Note: the PDK is modified. The flow below ran on ASAP7 with modified .lib files, in which the cells' delays, pin capacitances and power were randomly rescaled. The results are therefore not those of the original ASAP7. The other PDK files (.lef, .gds, wire RC) are unchanged.

File: config.mk
export PLATFORM = asap7
export DESIGN_NAME = alu_serial
export DESIGN_NICKNAME = d
export VERILOG_FILES = /design/src/rtl/alu_serial.sv
export SDC_FILE = /design/constraint.sdc
export NUM_CORES = 1
export LEC_CHECK = 0
export ABC_AREA = 1
export BC_NLDM_LIB_FILES = /design/modified/asap7sc7p5t_AO_RVT_FF_nldm_211120.lib /design/modified/asap7sc7p5t_INVBUF_RVT_FF_nldm_220122.lib /design/modified/asap7sc7p5t_OA_RVT_FF_nldm_211120.lib /design/modified/asap7sc7p5t_SIMPLE_RVT_FF_nldm_211120.lib /design/modified/asap7sc7p5t_SEQ_RVT_FF_nldm_220123.lib
export BUFFER_PORTS_ARGS = -buffer_cell BUFx2_ASAP7_75t_R
export CAP_MARGIN = 0
export CORE_MARGIN = 2
export CORE_UTILIZATION = 30
export CORNER = BC
export CTS_BUF_LIST = BUFx4_ASAP7_75t_R
export CTS_CLUSTER_SIZE = 12
export DETAILED_ROUTE_END_ITERATION = 10
export GPL_ROUTABILITY_DRIVEN = 1
export GPL_TIMING_DRIVEN = 0
export PLACE_DENSITY = 0.59
export SLEW_MARGIN = 20
export SYNTH_ARGS = -nofsm -noshare
export SYNTH_HDL_FRONTEND = slang
export SYNTH_SLANG_ARGS = --single-unit
File: constraint.sdc
# times in ps, capacitances in fF
create_clock -name clk -period 500 [get_ports clk]
set_input_delay 100 -clock clk [delete_from_list [all_inputs] [get_ports clk]]
set_output_delay 100 -clock clk [all_outputs]
set_load 5 [all_outputs]
File: src/rtl/alu_serial.sv
// alu_serial: multi-cycle Hack ALU that adds or ANDs SLICE bits per cycle
// through a registered carry chain, with valid/ready on request and result.
//
// Ports:
//   clk, rst                 clock, async active-high reset
//   in_valid / in_ready      request handshake (ready only when idle)
//   x, y                     WIDTH-bit operands
//   zx nx zy ny f no         Hack control bits, captured at acceptance
//   out_valid / out_ready    result handshake
//   out, zr, ng              result, zero flag, sign flag
//   carry, ovf               add carry-out / signed overflow (0 for AND)

module alu_serial #(
   parameter int WIDTH = 16,
   parameter int SLICE = 4
) (
   input  logic             clk,
   input  logic             rst,
   input  logic             in_valid,
   output logic             in_ready,
   input  logic [WIDTH-1:0] x,
   input  logic [WIDTH-1:0] y,
   input  logic             zx,
   input  logic             nx,
   input  logic             zy,
   input  logic             ny,
   input  logic             f,
   input  logic             no,
   output logic             out_valid,
   input  logic             out_ready,
   output logic [WIDTH-1:0] out,
   output logic             zr,
   output logic             ng,
   output logic             carry,
   output logic             ovf
);

   localparam int N  = WIDTH / SLICE;
   localparam int CW = (N > 1) ? $clog2(N) : 1;
   localparam logic [CW-1:0] LAST = CW'(N - 1);
   localparam int MSB = WIDTH - 1;

   if ((SLICE < 1) || (SLICE > WIDTH) || ((WIDTH % SLICE) != 0)) begin : g_bad
      $error("alu_serial: SLICE must divide WIDTH");
   end

   typedef enum logic [1:0] {
      IDLE,
      CALC,
      DONE
   } state_t;

   state_t state;
   state_t state_nxt;

   logic [WIDTH-1:0] xa;
   logic [WIDTH-1:0] ya;
   logic [WIDTH-1:0] acc;
   logic [CW-1:0]    cnt;
   logic             cy;
   logic             f_r;
   logic             no_r;

   logic [WIDTH-1:0] xz;
   logic [WIDTH-1:0] yz;
   logic [WIDTH-1:0] xa_in;
   logic [WIDTH-1:0] ya_in;
   logic [WIDTH-1:0] mask;
   logic [WIDTH-1:0] acc_nxt;
   logic [WIDTH-1:0] res_nxt;
   logic [SLICE-1:0] xs;
   logic [SLICE-1:0] ys;
   logic [SLICE-1:0] ps;
   logic [SLICE:0]   sum;
   logic             last;
   logic             accept;
   int               base;

   // Hack operand preprocessing, applied once at acceptance
   always_comb begin
      xz    = zx ? '0 : x;
      yz    = zy ? '0 : y;
      xa_in = nx ? ~xz : xz;
      ya_in = ny ? ~yz : yz;
   end

   assign in_ready  = (state == IDLE) && !rst;
   assign out_valid = (state == DONE);
   assign accept    = in_valid && in_ready;
   assign last      = (cnt == LAST);

   // Current slice: select by shifting, then merge the partial result
   // back into its position in the accumulator.
   always_comb begin
      base    = int'(cnt) * SLICE;
      xs      = SLICE'(xa >> base);
      ys      = SLICE'(ya >> base);
      sum     = {1'b0, xs} + {1'b0, ys} + {{SLICE{1'b0}}, cy};
      ps      = f_r ? sum[SLICE-1:0] : (xs & ys);
      mask    = WIDTH'({SLICE{1'b1}}) << base;
      acc_nxt = (acc & ~mask) | (WIDTH'(ps) << base);
      res_nxt = no_r ? ~acc_nxt : acc_nxt;
   end

   always_ff @(posedge clk or posedge rst) begin
      if (rst) begin
         state <= IDLE;
      end else begin
         state <= state_nxt;
      end
   end

   always_comb begin
      state_nxt = state;
      unique case (state)
         IDLE: if (accept) state_nxt = CALC;
         CALC: if (last) state_nxt = DONE;
         DONE: if (out_ready) state_nxt = IDLE;
         default: state_nxt = IDLE;
      endcase
   end

   always_ff @(posedge clk or posedge rst) begin
      if (rst) begin
         xa    <= '0;
         ya    <= '0;
         acc   <= '0;
         cnt   <= '0;
         cy    <= 1'b0;
         f_r   <= 1'b0;
         no_r  <= 1'b0;
         out   <= '0;
         zr    <= 1'b0;
         ng    <= 1'b0;
         carry <= 1'b0;
         ovf   <= 1'b0;
      end else begin
         unique case (state)
            IDLE: begin
               if (accept) begin
                  xa   <= xa_in;
                  ya   <= ya_in;
                  f_r  <= f;
                  no_r <= no;
                  acc  <= '0;
                  cnt  <= '0;
                  cy   <= 1'b0;
               end
            end
            CALC: begin
               acc <= acc_nxt;
               cy  <= f_r & sum[SLICE];
               cnt <= cnt + 1'b1;
               if (last) begin
                  out   <= res_nxt;
                  zr    <= (res_nxt == '0);
                  ng    <= res_nxt[MSB];
                  carry <= f_r & sum[SLICE];
                  // overflow judged on the raw sum, before the no inversion
                  ovf   <= f_r & (xa[MSB] == ya[MSB])
                               & (acc_nxt[MSB] != xa[MSB]);
               end
            end
            DONE: begin
            end
            default: begin
            end
         endcase
      end
   end

endmodule

File: asap7_excerpts/config.mk
# From asap7/config.mk (excerpt)
# A value set with ?= is a default, which the design's own settings replace.
export DONT_USE_CELLS          = *x1p*_ASAP7* *xp*_ASAP7*
export DONT_USE_CELLS          += SDF* ICG*
export IO_PLACER_H             ?= M4
export IO_PLACER_V             ?= M5
export MIN_ROUTING_LAYER       ?= M2
export MIN_CLK_ROUTING_LAYER   ?= M4
export MAX_ROUTING_LAYER       ?= M7
File: asap7_excerpts/tech.lef
# From asap7/lef/asap7_tech_1x_201209.lef (excerpt)
LAYER M2
  TYPE ROUTING ;
  DIRECTION HORIZONTAL ;
  WIDTH 0.018 ;
  PITCH 0.045 0.036 ;
END M2
LAYER M3
  TYPE ROUTING ;
  DIRECTION VERTICAL ;
  PITCH 0.036 ;
  WIDTH 0.018 ;
END M3
LAYER M4
  TYPE ROUTING ;
  DIRECTION HORIZONTAL ;
  PITCH 0.048 ;
  WIDTH 0.024 ;
END M4
LAYER M5
  TYPE ROUTING ;
  DIRECTION VERTICAL ;
  PITCH 0.048 ;
  WIDTH 0.024 ;
END M5
LAYER M6
  TYPE ROUTING ;
  DIRECTION HORIZONTAL ;
  PITCH 0.064 ;
  WIDTH 0.032 ;
END M6
LAYER M7
  TYPE ROUTING ;
  DIRECTION VERTICAL ;
  PITCH 0.064 ;
  WIDTH 0.032 ;
  TYPE ROUTING ;
  DIRECTION VERTICAL ;
END M7
# From asap7/lef/asap7sc7p5t_28_R_1x_220121a.lef (excerpt)
SITE asap7sc7p5t
  CLASS CORE ;
  SIZE 0.054 BY 0.270 ;
END asap7sc7p5t
File: asap7_excerpts/setRC.tcl
# From asap7/setRC.tcl (excerpt)
# kohm/um and fF/um, for estimates until the routed wires are extracted.
set_layer_rc -layer M2 -resistance 4.62311E-02 -capacitance 1.84542E-01
set_layer_rc -layer M3 -resistance 3.63251E-02 -capacitance 1.53955E-01
set_layer_rc -layer M4 -resistance 2.03083E-02 -capacitance 1.89434E-01
set_layer_rc -layer M5 -resistance 1.93005E-02 -capacitance 1.71593E-01
set_layer_rc -layer M6 -resistance 1.18619E-02 -capacitance 1.76146E-01
set_layer_rc -layer M7 -resistance 1.25311E-02 -capacitance 1.47030E-01
set_wire_rc -signal -resistance 3.23151E-02 -capacitance 1.73323E-01
set_wire_rc -clock -resistance 5.13971E-02 -capacitance 1.44549E-01
File: asap7_excerpts/modified/cells.lib
/* modified .lib: these are not the original PDK's values */
/* Excerpt of the modified library that the flow read. It holds, for a selection of cell families,
   the type with the most instances after synthesis. Some cells of the worst setup path after
   synthesis are included. Some of that path's arcs have their delay table, with only the index
   points near the path's slews and loads. Where several tables fit an arc's edges, the slowest sets
   its delay; tables that set no delay on this path are left out. The other tables are samples, cut
   to their first index points. Units and nominal conditions, the same in each file, are given once.
   Everything else is left out. */
/* /design/modified/asap7sc7p5t_AO_RVT_FF_nldm_211120.lib (modified) */
library (asap7sc7p5t_AO_RVT_FF_nldm_211120) {
  delay_model : table_lookup;
  capacitive_load_unit (1,ff);
  leakage_power_unit : "1pW";
  time_unit : "1ps";
  voltage_unit : "1V";
  input_threshold_pct_fall : 50;
  input_threshold_pct_rise : 50;
  nom_voltage : 0.77;
  output_threshold_pct_fall : 50;
  output_threshold_pct_rise : 50;
  slew_lower_threshold_pct_fall : 10;
  slew_lower_threshold_pct_rise : 10;
  slew_upper_threshold_pct_fall : 90;
  slew_upper_threshold_pct_rise : 90;
  lu_table_template (delay_template_7x7_x1) {
    variable_1 : input_net_transition;
    variable_2 : total_output_net_capacitance;
  }
  cell (AO21x1_ASAP7_75t_R) {
    area : 0.08748;
    leakage_power () {
      value : 122.202;
    }
    pin (Y) {
      direction : output;
      function : "(A1 * A2) + (B)";
      max_capacitance : 46.08;
      timing () {
        related_pin : "A1";
        timing_sense : positive_unate;
        timing_type : combinational;
        cell_fall (delay_template_7x7_x1) {
          index_1 ("20, 40, 80");
          index_2 ("2.88, 5.76");
          values ( \
            "34.9625, 44.8092", \
            "41.1634, 51.1686", \
            "49.8463, 60.016" \
          );
        }
      }
    }
    pin (A1) {
      direction : input;
      capacitance : 0.75641;
      rise_capacitance : 0.75641;
      fall_capacitance : 0.746148;
    }
    pin (A2) {
      direction : input;
      capacitance : 0.773691;
      rise_capacitance : 0.773691;
      fall_capacitance : 0.773481;
    }
    pin (B) {
      direction : input;
      capacitance : 0.774045;
      rise_capacitance : 0.764718;
      fall_capacitance : 0.774045;
    }
  }
  cell (AO32x1_ASAP7_75t_R) {
    area : 0.11664;
    pin (Y) {
      direction : output;
      function : "(A1 * A2 * A3) + (B1 * B2)";
      max_capacitance : 46.08;
      timing () {
        related_pin : "B2";
        timing_sense : positive_unate;
        timing_type : combinational;
        when : "(A1 * A2 * !A3 * B1)";
        cell_fall (delay_template_7x7_x1) {
          index_1 ("10, 20");
          index_2 ("0.72, 1.44, 2.88");
          values ( \
            "31.7574, 35.2887, 41.1243", \
            "36.2165, 39.719, 45.5833" \
          );
        }
      }
    }
    pin (A1) {
      direction : input;
      capacitance : 0.678238;
      rise_capacitance : 0.67226;
      fall_capacitance : 0.678238;
    }
    pin (A2) {
      direction : input;
      capacitance : 0.573079;
      rise_capacitance : 0.573079;
      fall_capacitance : 0.568993;
    }
    pin (A3) {
      direction : input;
      capacitance : 0.631287;
      rise_capacitance : 0.631287;
      fall_capacitance : 0.626875;
    }
    pin (B1) {
      direction : input;
      capacitance : 0.592809;
      rise_capacitance : 0.591894;
      fall_capacitance : 0.592809;
    }
    pin (B2) {
      direction : input;
      capacitance : 0.540569;
      rise_capacitance : 0.540569;
      fall_capacitance : 0.534305;
    }
  }
}
/* /design/modified/asap7sc7p5t_INVBUF_RVT_FF_nldm_220122.lib (modified) */
library (asap7sc7p5t_INVBUF_RVT_FF_nldm_211120) {
  lu_table_template (delay_template_7x7_x1) {
    variable_1 : input_net_transition;
    variable_2 : total_output_net_capacitance;
  }
  cell (BUFx2_ASAP7_75t_R) {
    area : 0.0729;
    leakage_power () {
      value : 102.635;
    }
    pin (Y) {
      direction : output;
      function : "A";
      max_capacitance : 92.16;
      timing () {
        related_pin : "A";
        timing_sense : positive_unate;
        timing_type : combinational;
        cell_fall (delay_template_7x7_x1) {
          index_1 ("40, 80");
          index_2 ("1.44, 2.88, 5.76");
          values ( \
            "25.4335, 28.0423, 32.3914", \
            "32.7829, 35.5954, 40.0642" \
          );
        }
      }
    }
    pin (A) {
      direction : input;
      capacitance : 0.744384;
      rise_capacitance : 0.744384;
      fall_capacitance : 0.743951;
    }
  }
  cell (INVx1_ASAP7_75t_R) {
    area : 0.04374;
    leakage_power () {
      value : 41.4226;
    }
    pin (Y) {
      direction : output;
      function : "!A";
      max_capacitance : 46.08;
      timing () {
        related_pin : "A";
        timing_sense : negative_unate;
        timing_type : combinational;
        cell_rise (delay_template_7x7_x1) {
          index_1 ("5, 10");
          index_2 ("23.04, 46.08");
          values ( \
            "53.6002, 104.208", \
            "54.9202, 105.602" \
          );
        }
        cell_fall (delay_template_7x7_x1) {
          index_1 ("10, 20, 40");
          index_2 ("5.76, 11.52");
          values ( \
            "15.0987, 26.2548", \
            "17.8493, 28.9257", \
            "22.8899, 34.3618" \
          );
        }
      }
    }
    pin (A) {
      direction : input;
      capacitance : 0.738413;
      rise_capacitance : 0.738372;
      fall_capacitance : 0.738413;
    }
  }
}
/* /design/modified/asap7sc7p5t_OA_RVT_FF_nldm_211120.lib (modified) */
library (asap7sc7p5t_OA_RVT_FF_nldm_211120) {
  lu_table_template (delay_template_7x7_x1) {
    variable_1 : input_net_transition;
    variable_2 : total_output_net_capacitance;
  }
  power_lut_template (power_template_7x7_x1) {
    variable_1 : input_transition_time;
    variable_2 : total_output_net_capacitance;
  }
  cell (OAI21x1_ASAP7_75t_R) {
    area : 0.11664;
    leakage_power () {
      value : 197.801;
    }
    pin (Y) {
      direction : output;
      function : "(!A1 * !A2) + (!B)";
      max_capacitance : 46.08;
      timing () {
        related_pin : "A1";
        timing_sense : negative_unate;
        timing_type : combinational;
        cell_rise (delay_template_7x7_x1) {
          index_1 ("5, 10");
          index_2 ("0.72, 1.44");
          values ( \
            "7.70034, 9.63544", \
            "9.22082, 11.1256" \
          );
        }
      }
      internal_power () {
        related_pin : "B";
        when : "(!A1 * A2)";
        rise_power (power_template_7x7_x1) {
          index_1 ("5, 10, 20");
          index_2 ("0.72, 1.44");
          values ( \
            "0.354181, 0.36103", \
            "0.345977, 0.350109", \
            "0.346075, 0.349211" \
          );
        }
      }
    }
    pin (A1) {
      direction : input;
      capacitance : 1.77207;
      rise_capacitance : 1.77207;
      fall_capacitance : 1.75164;
    }
    pin (A2) {
      direction : input;
      capacitance : 1.54286;
      rise_capacitance : 1.54098;
      fall_capacitance : 1.54286;
    }
    pin (B) {
      direction : input;
      capacitance : 1.97181;
      rise_capacitance : 1.97093;
      fall_capacitance : 1.97181;
    }
  }
}
/* /design/modified/asap7sc7p5t_SIMPLE_RVT_FF_nldm_211120.lib (modified) */
library (asap7sc7p5t_SIMPLE_RVT_FF_nldm_250407) {
  lu_table_template (delay_template_7x7) {
    variable_1 : input_net_transition;
    variable_2 : total_output_net_capacitance;
  }
  power_lut_template (power_template_7x7) {
    variable_1 : input_transition_time;
    variable_2 : total_output_net_capacitance;
  }
  cell (AND2x2_ASAP7_75t_R) {
    area : 0.08748;
    cell_leakage_power : 188.262;
    leakage_power () {
      value : 188.262;
    }
    pin (Y) {
      direction : output;
      function : "(A * B)";
      max_capacitance : 92.16;
      timing () {
        related_pin : "A";
        timing_sense : positive_unate;
        timing_type : combinational;
        cell_rise (delay_template_7x7) {
          index_1 ("10, 20, 40");
          index_2 ("2.88, 5.76, 11.52");
          values ( \
            "17.4203, 21.5717, 29.1749", \
            "19.1095, 23.2732, 30.8869", \
            "21.5684, 25.806, 33.508" \
          );
        }
      }
    }
    pin (A) {
      direction : input;
      capacitance : 0.803048;
      rise_capacitance : 0.803048;
      fall_capacitance : 0.787015;
    }
    pin (B) {
      direction : input;
      capacitance : 0.819356;
      rise_capacitance : 0.818117;
      fall_capacitance : 0.819356;
    }
  }
  cell (AND3x1_ASAP7_75t_R) {
    area : 0.08748;
    pin (Y) {
      direction : output;
      function : "(A * B * C)";
      max_capacitance : 46.08;
      timing () {
        related_pin : "A";
        timing_sense : positive_unate;
        timing_type : combinational;
        cell_rise (delay_template_7x7) {
          index_1 ("160, 320");
          index_2 ("1.44, 2.88, 5.76, 11.52");
          values ( \
            "36.178, 40.6072, 48.409, 63.1573", \
            "45.6235, 50.3627, 58.3678, 73.1576" \
          );
        }
      }
    }
    pin (A) {
      direction : input;
      capacitance : 0.927717;
      rise_capacitance : 0.926439;
      fall_capacitance : 0.927717;
    }
    pin (B) {
      direction : input;
      capacitance : 0.869675;
      rise_capacitance : 0.869675;
      fall_capacitance : 0.853812;
    }
    pin (C) {
      direction : input;
      capacitance : 0.916492;
      rise_capacitance : 0.916492;
      fall_capacitance : 0.899539;
    }
  }
  cell (FAx1_ASAP7_75t_R) {
    area : 0.20412;
    cell_leakage_power : 173.062;
    leakage_power () {
      value : 173.062;
    }
    pin (CON) {
      direction : output;
      function : "(!A * !B) + (!A * !CI) + (!B * !CI)";
      max_capacitance : 46.08;
      timing () {
        related_pin : "A";
        timing_sense : negative_unate;
        timing_type : combinational;
        cell_rise (delay_template_7x7) {
          index_1 ("5, 10");
          index_2 ("0.72, 1.44");
          values ( \
            "16.5744, 21.0347", \
            "18.1725, 22.6477" \
          );
        }
      }
    }
    pin (SN) {
      direction : output;
      function : "(A * B * !CI) + (A * !B * CI) + (!A * B * CI) + (!A * !B * !CI)";
      max_capacitance : 46.08;
    }
    pin (A) {
      direction : input;
      capacitance : 2.86059;
      rise_capacitance : 2.86059;
      fall_capacitance : 2.85796;
    }
    pin (B) {
      direction : input;
      capacitance : 3.13877;
      rise_capacitance : 3.13419;
      fall_capacitance : 3.13877;
    }
    pin (CI) {
      direction : input;
      capacitance : 2.31181;
      rise_capacitance : 2.30866;
      fall_capacitance : 2.31181;
    }
  }
  cell (NAND2x1_ASAP7_75t_R) {
    area : 0.08748;
    cell_leakage_power : 124.869;
    leakage_power () {
      value : 124.869;
    }
    pin (Y) {
      direction : output;
      function : "(!A) + (!B)";
      max_capacitance : 46.08;
      timing () {
        related_pin : "A";
        timing_sense : negative_unate;
        timing_type : combinational;
        cell_rise (delay_template_7x7) {
          index_1 ("5, 10");
          index_2 ("0.72, 1.44, 2.88");
          values ( \
            "8.53043, 10.7329, 15.0142", \
            "10.3334, 12.549, 16.8595" \
          );
        }
      }
      internal_power () {
        related_pin : "B";
        rise_power (power_template_7x7) {
          index_1 ("5, 10");
          index_2 ("0.72, 1.44, 2.88");
          values ( \
            "0.344459, 0.376605, 0.406018", \
            "0.314167, 0.342057, 0.374497" \
          );
        }
      }
    }
    pin (A) {
      direction : input;
      capacitance : 1.31636;
      rise_capacitance : 1.31636;
      fall_capacitance : 1.27528;
    }
    pin (B) {
      direction : input;
      capacitance : 1.31827;
      rise_capacitance : 1.31631;
      fall_capacitance : 1.31827;
    }
  }
  cell (NOR2x1_ASAP7_75t_R) {
    area : 0.08748;
    cell_leakage_power : 83.9474;
    leakage_power () {
      value : 83.9474;
    }
    pin (Y) {
      direction : output;
      function : "(!A * !B)";
      max_capacitance : 46.08;
      timing () {
        related_pin : "A";
        timing_sense : negative_unate;
        timing_type : combinational;
        cell_rise (delay_template_7x7) {
          index_1 ("5, 10");
          index_2 ("0.72, 1.44, 2.88");
          values ( \
            "8.71783, 11.145, 15.8923", \
            "10.2837, 12.7884, 17.5594" \
          );
        }
      }
    }
    pin (A) {
      direction : input;
      capacitance : 1.47074;
      rise_capacitance : 1.42121;
      fall_capacitance : 1.47074;
    }
    pin (B) {
      direction : input;
      capacitance : 1.49066;
      rise_capacitance : 1.49066;
      fall_capacitance : 1.48801;
    }
  }
  cell (OR2x2_ASAP7_75t_R) {
    area : 0.08748;
    cell_leakage_power : 176.218;
    leakage_power () {
      value : 176.218;
    }
    pin (Y) {
      direction : output;
      function : "(A) + (B)";
      max_capacitance : 92.16;
      timing () {
        related_pin : "A";
        timing_sense : positive_unate;
        timing_type : combinational;
        cell_rise (delay_template_7x7) {
          index_1 ("5, 10");
          index_2 ("1.44, 2.88, 5.76");
          values ( \
            "19.8543, 23.1282, 28.8996", \
            "22.0237, 25.2891, 31.0712" \
          );
        }
      }
    }
    pin (A) {
      direction : input;
      capacitance : 0.562637;
      rise_capacitance : 0.550281;
      fall_capacitance : 0.562637;
    }
    pin (B) {
      direction : input;
      capacitance : 0.560601;
      rise_capacitance : 0.560601;
      fall_capacitance : 0.560042;
    }
  }
  cell (TIEHIx1_ASAP7_75t_R) {
    area : 0.04374;
    cell_leakage_power : 1.86807;
    leakage_power () {
      value : 1.86807;
    }
    pin (H) {
      direction : output;
      function : "1";
    }
  }
  cell (XOR2x2_ASAP7_75t_R) {
    area : 0.16038;
    cell_leakage_power : 335.944;
    leakage_power () {
      value : 335.944;
    }
    pin (Y) {
      direction : output;
      function : "(A * !B) + (!A * B)";
      max_capacitance : 92.16;
      timing () {
        related_pin : "A";
        timing_sense : non_unate;
        timing_type : combinational;
        cell_rise (delay_template_7x7) {
          index_1 ("5, 10, 20");
          index_2 ("1.44, 2.88, 5.76");
          values ( \
            "23.7056, 26.3587, 30.875", \
            "25.2114, 27.8687, 32.3841", \
            "27.8302, 30.4898, 35.008" \
          );
        }
      }
    }
    pin (A) {
      direction : input;
      capacitance : 1.30453;
      rise_capacitance : 1.20352;
      fall_capacitance : 1.30453;
    }
    pin (B) {
      direction : input;
      capacitance : 1.41708;
      rise_capacitance : 1.41708;
      fall_capacitance : 1.40851;
    }
  }
}
/* /design/modified/asap7sc7p5t_SEQ_RVT_FF_nldm_220123.lib (modified) */
library (asap7sc7p5t_SEQ_RVT_FF_nldm_220123) {
  lu_table_template (delay_template_7x7) {
    variable_1 : input_net_transition;
    variable_2 : total_output_net_capacitance;
  }
  power_lut_template (passive_power_template_7x1) {
    variable_1 : input_transition_time;
  }
  cell (DFFASRHQNx1_ASAP7_75t_R) {
    area : 0.37908;
    leakage_power () {
      value : 430.916;
    }
    pin (QN) {
      direction : output;
      function : "IQN";
      max_capacitance : 46.08;
      timing () {
        related_pin : "CLK";
        timing_sense : non_unate;
        timing_type : rising_edge;
        cell_rise (delay_template_7x7) {
          index_1 ("5, 10, 20");
          index_2 ("0.72, 1.44, 2.88");
          values ( \
            "49.5048, 54.2376, 62.0492", \
            "51.5351, 56.2813, 64.0968", \
            "55.1635, 59.9103, 67.7251" \
          );
        }
      }
    }
    pin (CLK) {
      direction : input;
      capacitance : 0.72957;
      rise_capacitance : 0.72957;
      fall_capacitance : 0.729289;
      internal_power () {
        when : "(!D * !RESETN * !SETN * !QN)";
        rise_power (passive_power_template_7x1) {
          index_1 ("5, 10");
          values ( \
            "0.32112, 0.316474" \
          );
        }
      }
    }
    pin (D) {
      direction : input;
      capacitance : 0.903972;
      rise_capacitance : 0.903972;
      fall_capacitance : 0.899741;
    }
    pin (RESETN) {
      direction : input;
      capacitance : 1.16422;
      rise_capacitance : 1.16422;
      fall_capacitance : 1.16044;
    }
    pin (SETN) {
      direction : input;
      capacitance : 1.68847;
      rise_capacitance : 1.68506;
      fall_capacitance : 1.68847;
    }
    ff (IQN,IQNN) {
      clear : "!SETN";
      clocked_on : "CLK";
      next_state : "!D";
      preset : "!RESETN";
    }
  }
}
Results with the modified .lib:
---- Cells and area after synthesis, for the excerpt's cell types ----
cells by type
  library cell                   count  area (µm²)
  DFFASRHQNx1                    74     28.052
  INVx1                          74     3.237
  NAND2x1                        67     5.861
  OAI21x1                        50     5.832
  AO21x1                         50     4.374
  XOR2x2                         36     5.774
  AND2x2                         34     2.974
  NOR2x1                         25     2.187
  BUFx2                          23     1.677
  AO32x1                         18     2.100
  AND3x1                         9      0.787
  OR2x2                          3      0.262
  FAx1                           2      0.408
  TIEHIx1                        1      0.044
  types not in the excerpt (20)  60     8.529
  total                          526    72.098

---- Slew, load and delay along the worst setup path after synthesis ----
No wires, ideal clock.
launch
  kind .................................... input to register
  arrival at the input port ............... 100.0 ps
arc by arc
  library cell  arc    transitions  slew at the input (ps)  fanout  load capacitance (fF)  arc delay (ps)
  INVx1         A->Y   fall->rise   0.0                     75      87.08                  192.7
  AND3x1        A->Y   rise->rise   433.3                   6       4.90                   63.0
  AND2x2        A->Y   rise->rise   36.0                    5       3.89                   22.6
  INVx1         A->Y   rise->fall   15.4                    8       6.07                   17.2
  AO21x1        A1->Y  fall->fall   26.8                    10      5.55                   46.2
  BUFx2         A->Y   fall->fall   43.1                    10      5.55                   32.7
  AO32x1        B2->Y  fall->fall   19.7                    1       0.90                   37.0
end of the path
  arrival time ............................ 511.4 ps
  data required time ...................... 490.6 ps
  path slack .............................. -20.8 ps

Results with the modified .lib:
==> flow_metrics.env <==
export IMPL_cts_resized=0
export IMPL_fmax_mhz=2080
export IMPL_p_per_area_nw_per_um2=20600
export IMPL_ys_types=34
export IMPL_crit_type="flip-flop to flip-flop"
export IMPL_path_clk_slew_ps=24
export IMPL_synth_area_um2=72.1
export IMPL_yosys_area_share_simple=0.194
export IMPL_drt_initial_drc_count=49
export IMPL_critPathLaunchType="flip-flop"
export IMPL_post_route_period_util=0.961
export IMPL_cp_slowest_cell="DFFASRHQNx1"
export IMPL_cts_buffer_depth=2
export IMPL_dp_slack_ps=24.4
export IMPL_wl_per_cell_um=1.74
export IMPL_finalHoldViolations=0
export IMPL_via_count=4579
export IMPL_synth_xor_area_share=0.116
export IMPL_synth_comb_area_leader="compound AO/OA/AOI/OAI gates"
export IMPL_stdcell_area_um2=85.3
export IMPL_grt_start_max_net_pins=30
export IMPL_setup_slack_ps=19.7
export IMPL_netlist_area_leader_share=0.389
export IMPL_synthTopCellsByCount="DFFASRHQNx1, INVx1, NAND2x1"
export IMPL_area_growth_pct=18.3
export IMPL_cts_setup_buffers=0
export IMPL_end_kind="flip-flop"
export IMPL_first_global_vias=4489
export IMPL_viasPerCell=5.80
export IMPL_crit_chain="BUFx12f > NAND2x1 > BUFx3 > OAI22x1 > OR2x2 > FAx1 > INVx1 > FAx1 > OR2x2 > OAI21x1 > OAI21x1 > XOR2x2 > NAND2x1 > NOR2x1 > AND3x1 > NAND3x1 > OAI21x1"
export IMPL_fill_cells=1174
export IMPL_synth_compound_area_frac=0.198
export IMPL_cts_sink_count=74
export IMPL_routabilityCongestion=0.536
export IMPL_synth_fa_ha_area_frac=0.00566
export IMPL_path_max_fanout=10
export IMPL_synth_top_cell_by_area="DFFASRHQNx1"
export IMPL_path_delay_family="simple AND/OR/NAND/NOR gates"
export IMPL_core_um2=234
export IMPL_htreeDepth=3
export IMPL_dp_hpwl_um=1130
export IMPL_rows=56
export IMPL_relSlewSlack=0.742
export IMPL_nets=717
export IMPL_netlist_instances=526
export IMPL_yosysSeqAreaShare=0.389
export IMPL_die_h_um=19.5
export IMPL_numPlacedInstances=774
export IMPL_grt_pass1_wl_um=2240
export IMPL_hold_buffers=0
export IMPL_synth_area_leaders="DFFASRHQNx1, NAND2x1, OAI21x1, XOR2x2, AO21x1"
export IMPL_status="finished, final reports clean"
export IMPL_cts_tree="built"
export IMPL_numCtsBuffers=9
export IMPL_ant_nets=0
export IMPL_ys_ff_latch=74
export IMPL_pin_count=64
export IMPL_die_x_um=19.5
export IMPL_synth_avg_cell_area_um2=0.137
export IMPL_drcViolationCount=0
export IMPL_cts_root_buf="BUFx4"
export IMPL_firstDrtPassIters=3
export IMPL_whs_ps=45.3
export IMPL_rsz0062_at_grt="no"
export IMPL_fin_crit_ps=480
export IMPL_final_instance_count_excl_fill=789
export IMPL_port_buffers=61
export IMPL_ys_flop_type="DFFASRHQNx1"
export IMPL_skew_ps=4.91
export IMPL_path_common_cell="OAI21x1"
export IMPL_die_area_um2=380
export IMPL_tightest_slew_ps=82.5
export IMPL_hp_class="primary input to async pin"
export IMPL_slowest_delay_ps=72
export IMPL_slew_violations=0
export IMPL_critPathBufInv=3
export IMPL_drive_gt1_frac=0.334
export IMPL_r2r_setup_slack_ps=20
export IMPL_tns_ps=0
export IMPL_cp_data_arrival_time_ps=522
export IMPL_crit_required_ps=542
export IMPL_irDropWorstVdd_mv=5.14
export IMPL_async_flop_share=1.00
export IMPL_ys_warn_count=1
export IMPL_finalSetupViolCount=0
export IMPL_gr_usage_all_layers=0.0456
export IMPL_clk_latency_ps=59
export IMPL_dpl_cell_area_um2=83.9
export IMPL_antenna_cells=0
export IMPL_grt_ovfl_total=0
export IMPL_p_leak_nw=81.9
export IMPL_drv_cap=0
export IMPL_wl_um=1370
export IMPL_start_util=0.309
[layout by cell type (no fill, tap or decap), types with 12 or more instances in the layout]
cell	synthesis	layout
BUFx2	23	84
INVx1	74	74
DFFASRHQNx1	74	74
TIEHIx1	1	74
NAND2x1	67	67
AO21x1	50	50
OAI21x1	50	50
XOR2x2	36	36
AND2x2	34	34
NOR2x1	25	25
AO32x1	18	18
XNOR2x2	12	12
[per-layer routing]
layer / vias to the layer above / routed length, um / track usage
M7: - / 0 / 0
M3: 176 / 618 / 0.0841
M5: 0 / 43 / 0.0137
M6: 0 / 0 / 0
M1: 1867 / - / -
M2: 2505 / 600 / 0.106
M4: 31 / 109 / 0.0198
[path summary, 6_finish.rpt]
path	from	end	cells after the start
min in group clk	ovf$_DFFE_PP0P_	ovf$_DFFE_PP0P_	1
worst min register to register	ovf$_DFFE_PP0P_	ovf$_DFFE_PP0P_	1
max in group asynchronous	rst	xa[5]$_DFFE_PP0P_	4
worst min-delay path	rst	acc[14]$_DFFE_PP0P_	2
worst max-delay path	cnt[1]$_DFFE_PP0P_	zr$_DFFE_PP0P_	17
worst max register to register	cnt[1]$_DFFE_PP0P_	zr$_DFFE_PP0P_	17
[report_power, final]
part	leakage [nW]	internal, mW	total (mW)	switching [mW]
Clock	1.26	0.0561	0.163	0.107
Sequential	18.7	0.334	0.400	0.0662
Combinational	61.9	0.471	1.19	0.721
[registers in the layout, indices dropped and copies added (netlist names)]
| register | count |
|---|---|
| carry | 1 |
| f_r | 1 |
| ovf | 1 |
| cnt | 2 |
| ya | 16 |
| state | 2 |
| no_r | 1 |
| out | 16 |
| xa | 16 |
| acc | 16 |
| cy | 1 |
| zr | 1 |
[per-stage QoR]
| step | util | power (mW) |
|---|---|---|
| detailed placement | 0.359 | 1.61 |
| global route | 0.365 | 1.82 |
| global placement | 0.356 | 1.60 |
| CTS | 0.365 | 1.77 |
| finish | 0.365 | 1.76 |
| floorplan | - | 1.47 |
[cell type report]
type | instances | area [um2] | share of cell area
multi-input cells | 340 | 37.1 | 0.435
flip-flops and latches | 74 | 28.1 | 0.329
repair buffers | 63 | 5.32 | 0.0624
inverters | 79 | 3.70 | 0.0434
well taps | 112 | 3.27 | 0.0383
tie cells | 74 | 3.24 | 0.0379
plain buffers | 32 | 3.22 | 0.0378
clock buffers | 9 | 0.919 | 0.0108
clock inverters | 6 | 0.496 | 0.00581
[cell families after synthesis]
kind of cell               Yosys count
buffers and inverters              111
xor gates and xnor gates            52
adders and majority gates            2
DFF                                 74
other                                1
and+or+nand+nor                    151
AOI/OAI and AO/OA                  135
(Power assumes the default switching activity.)
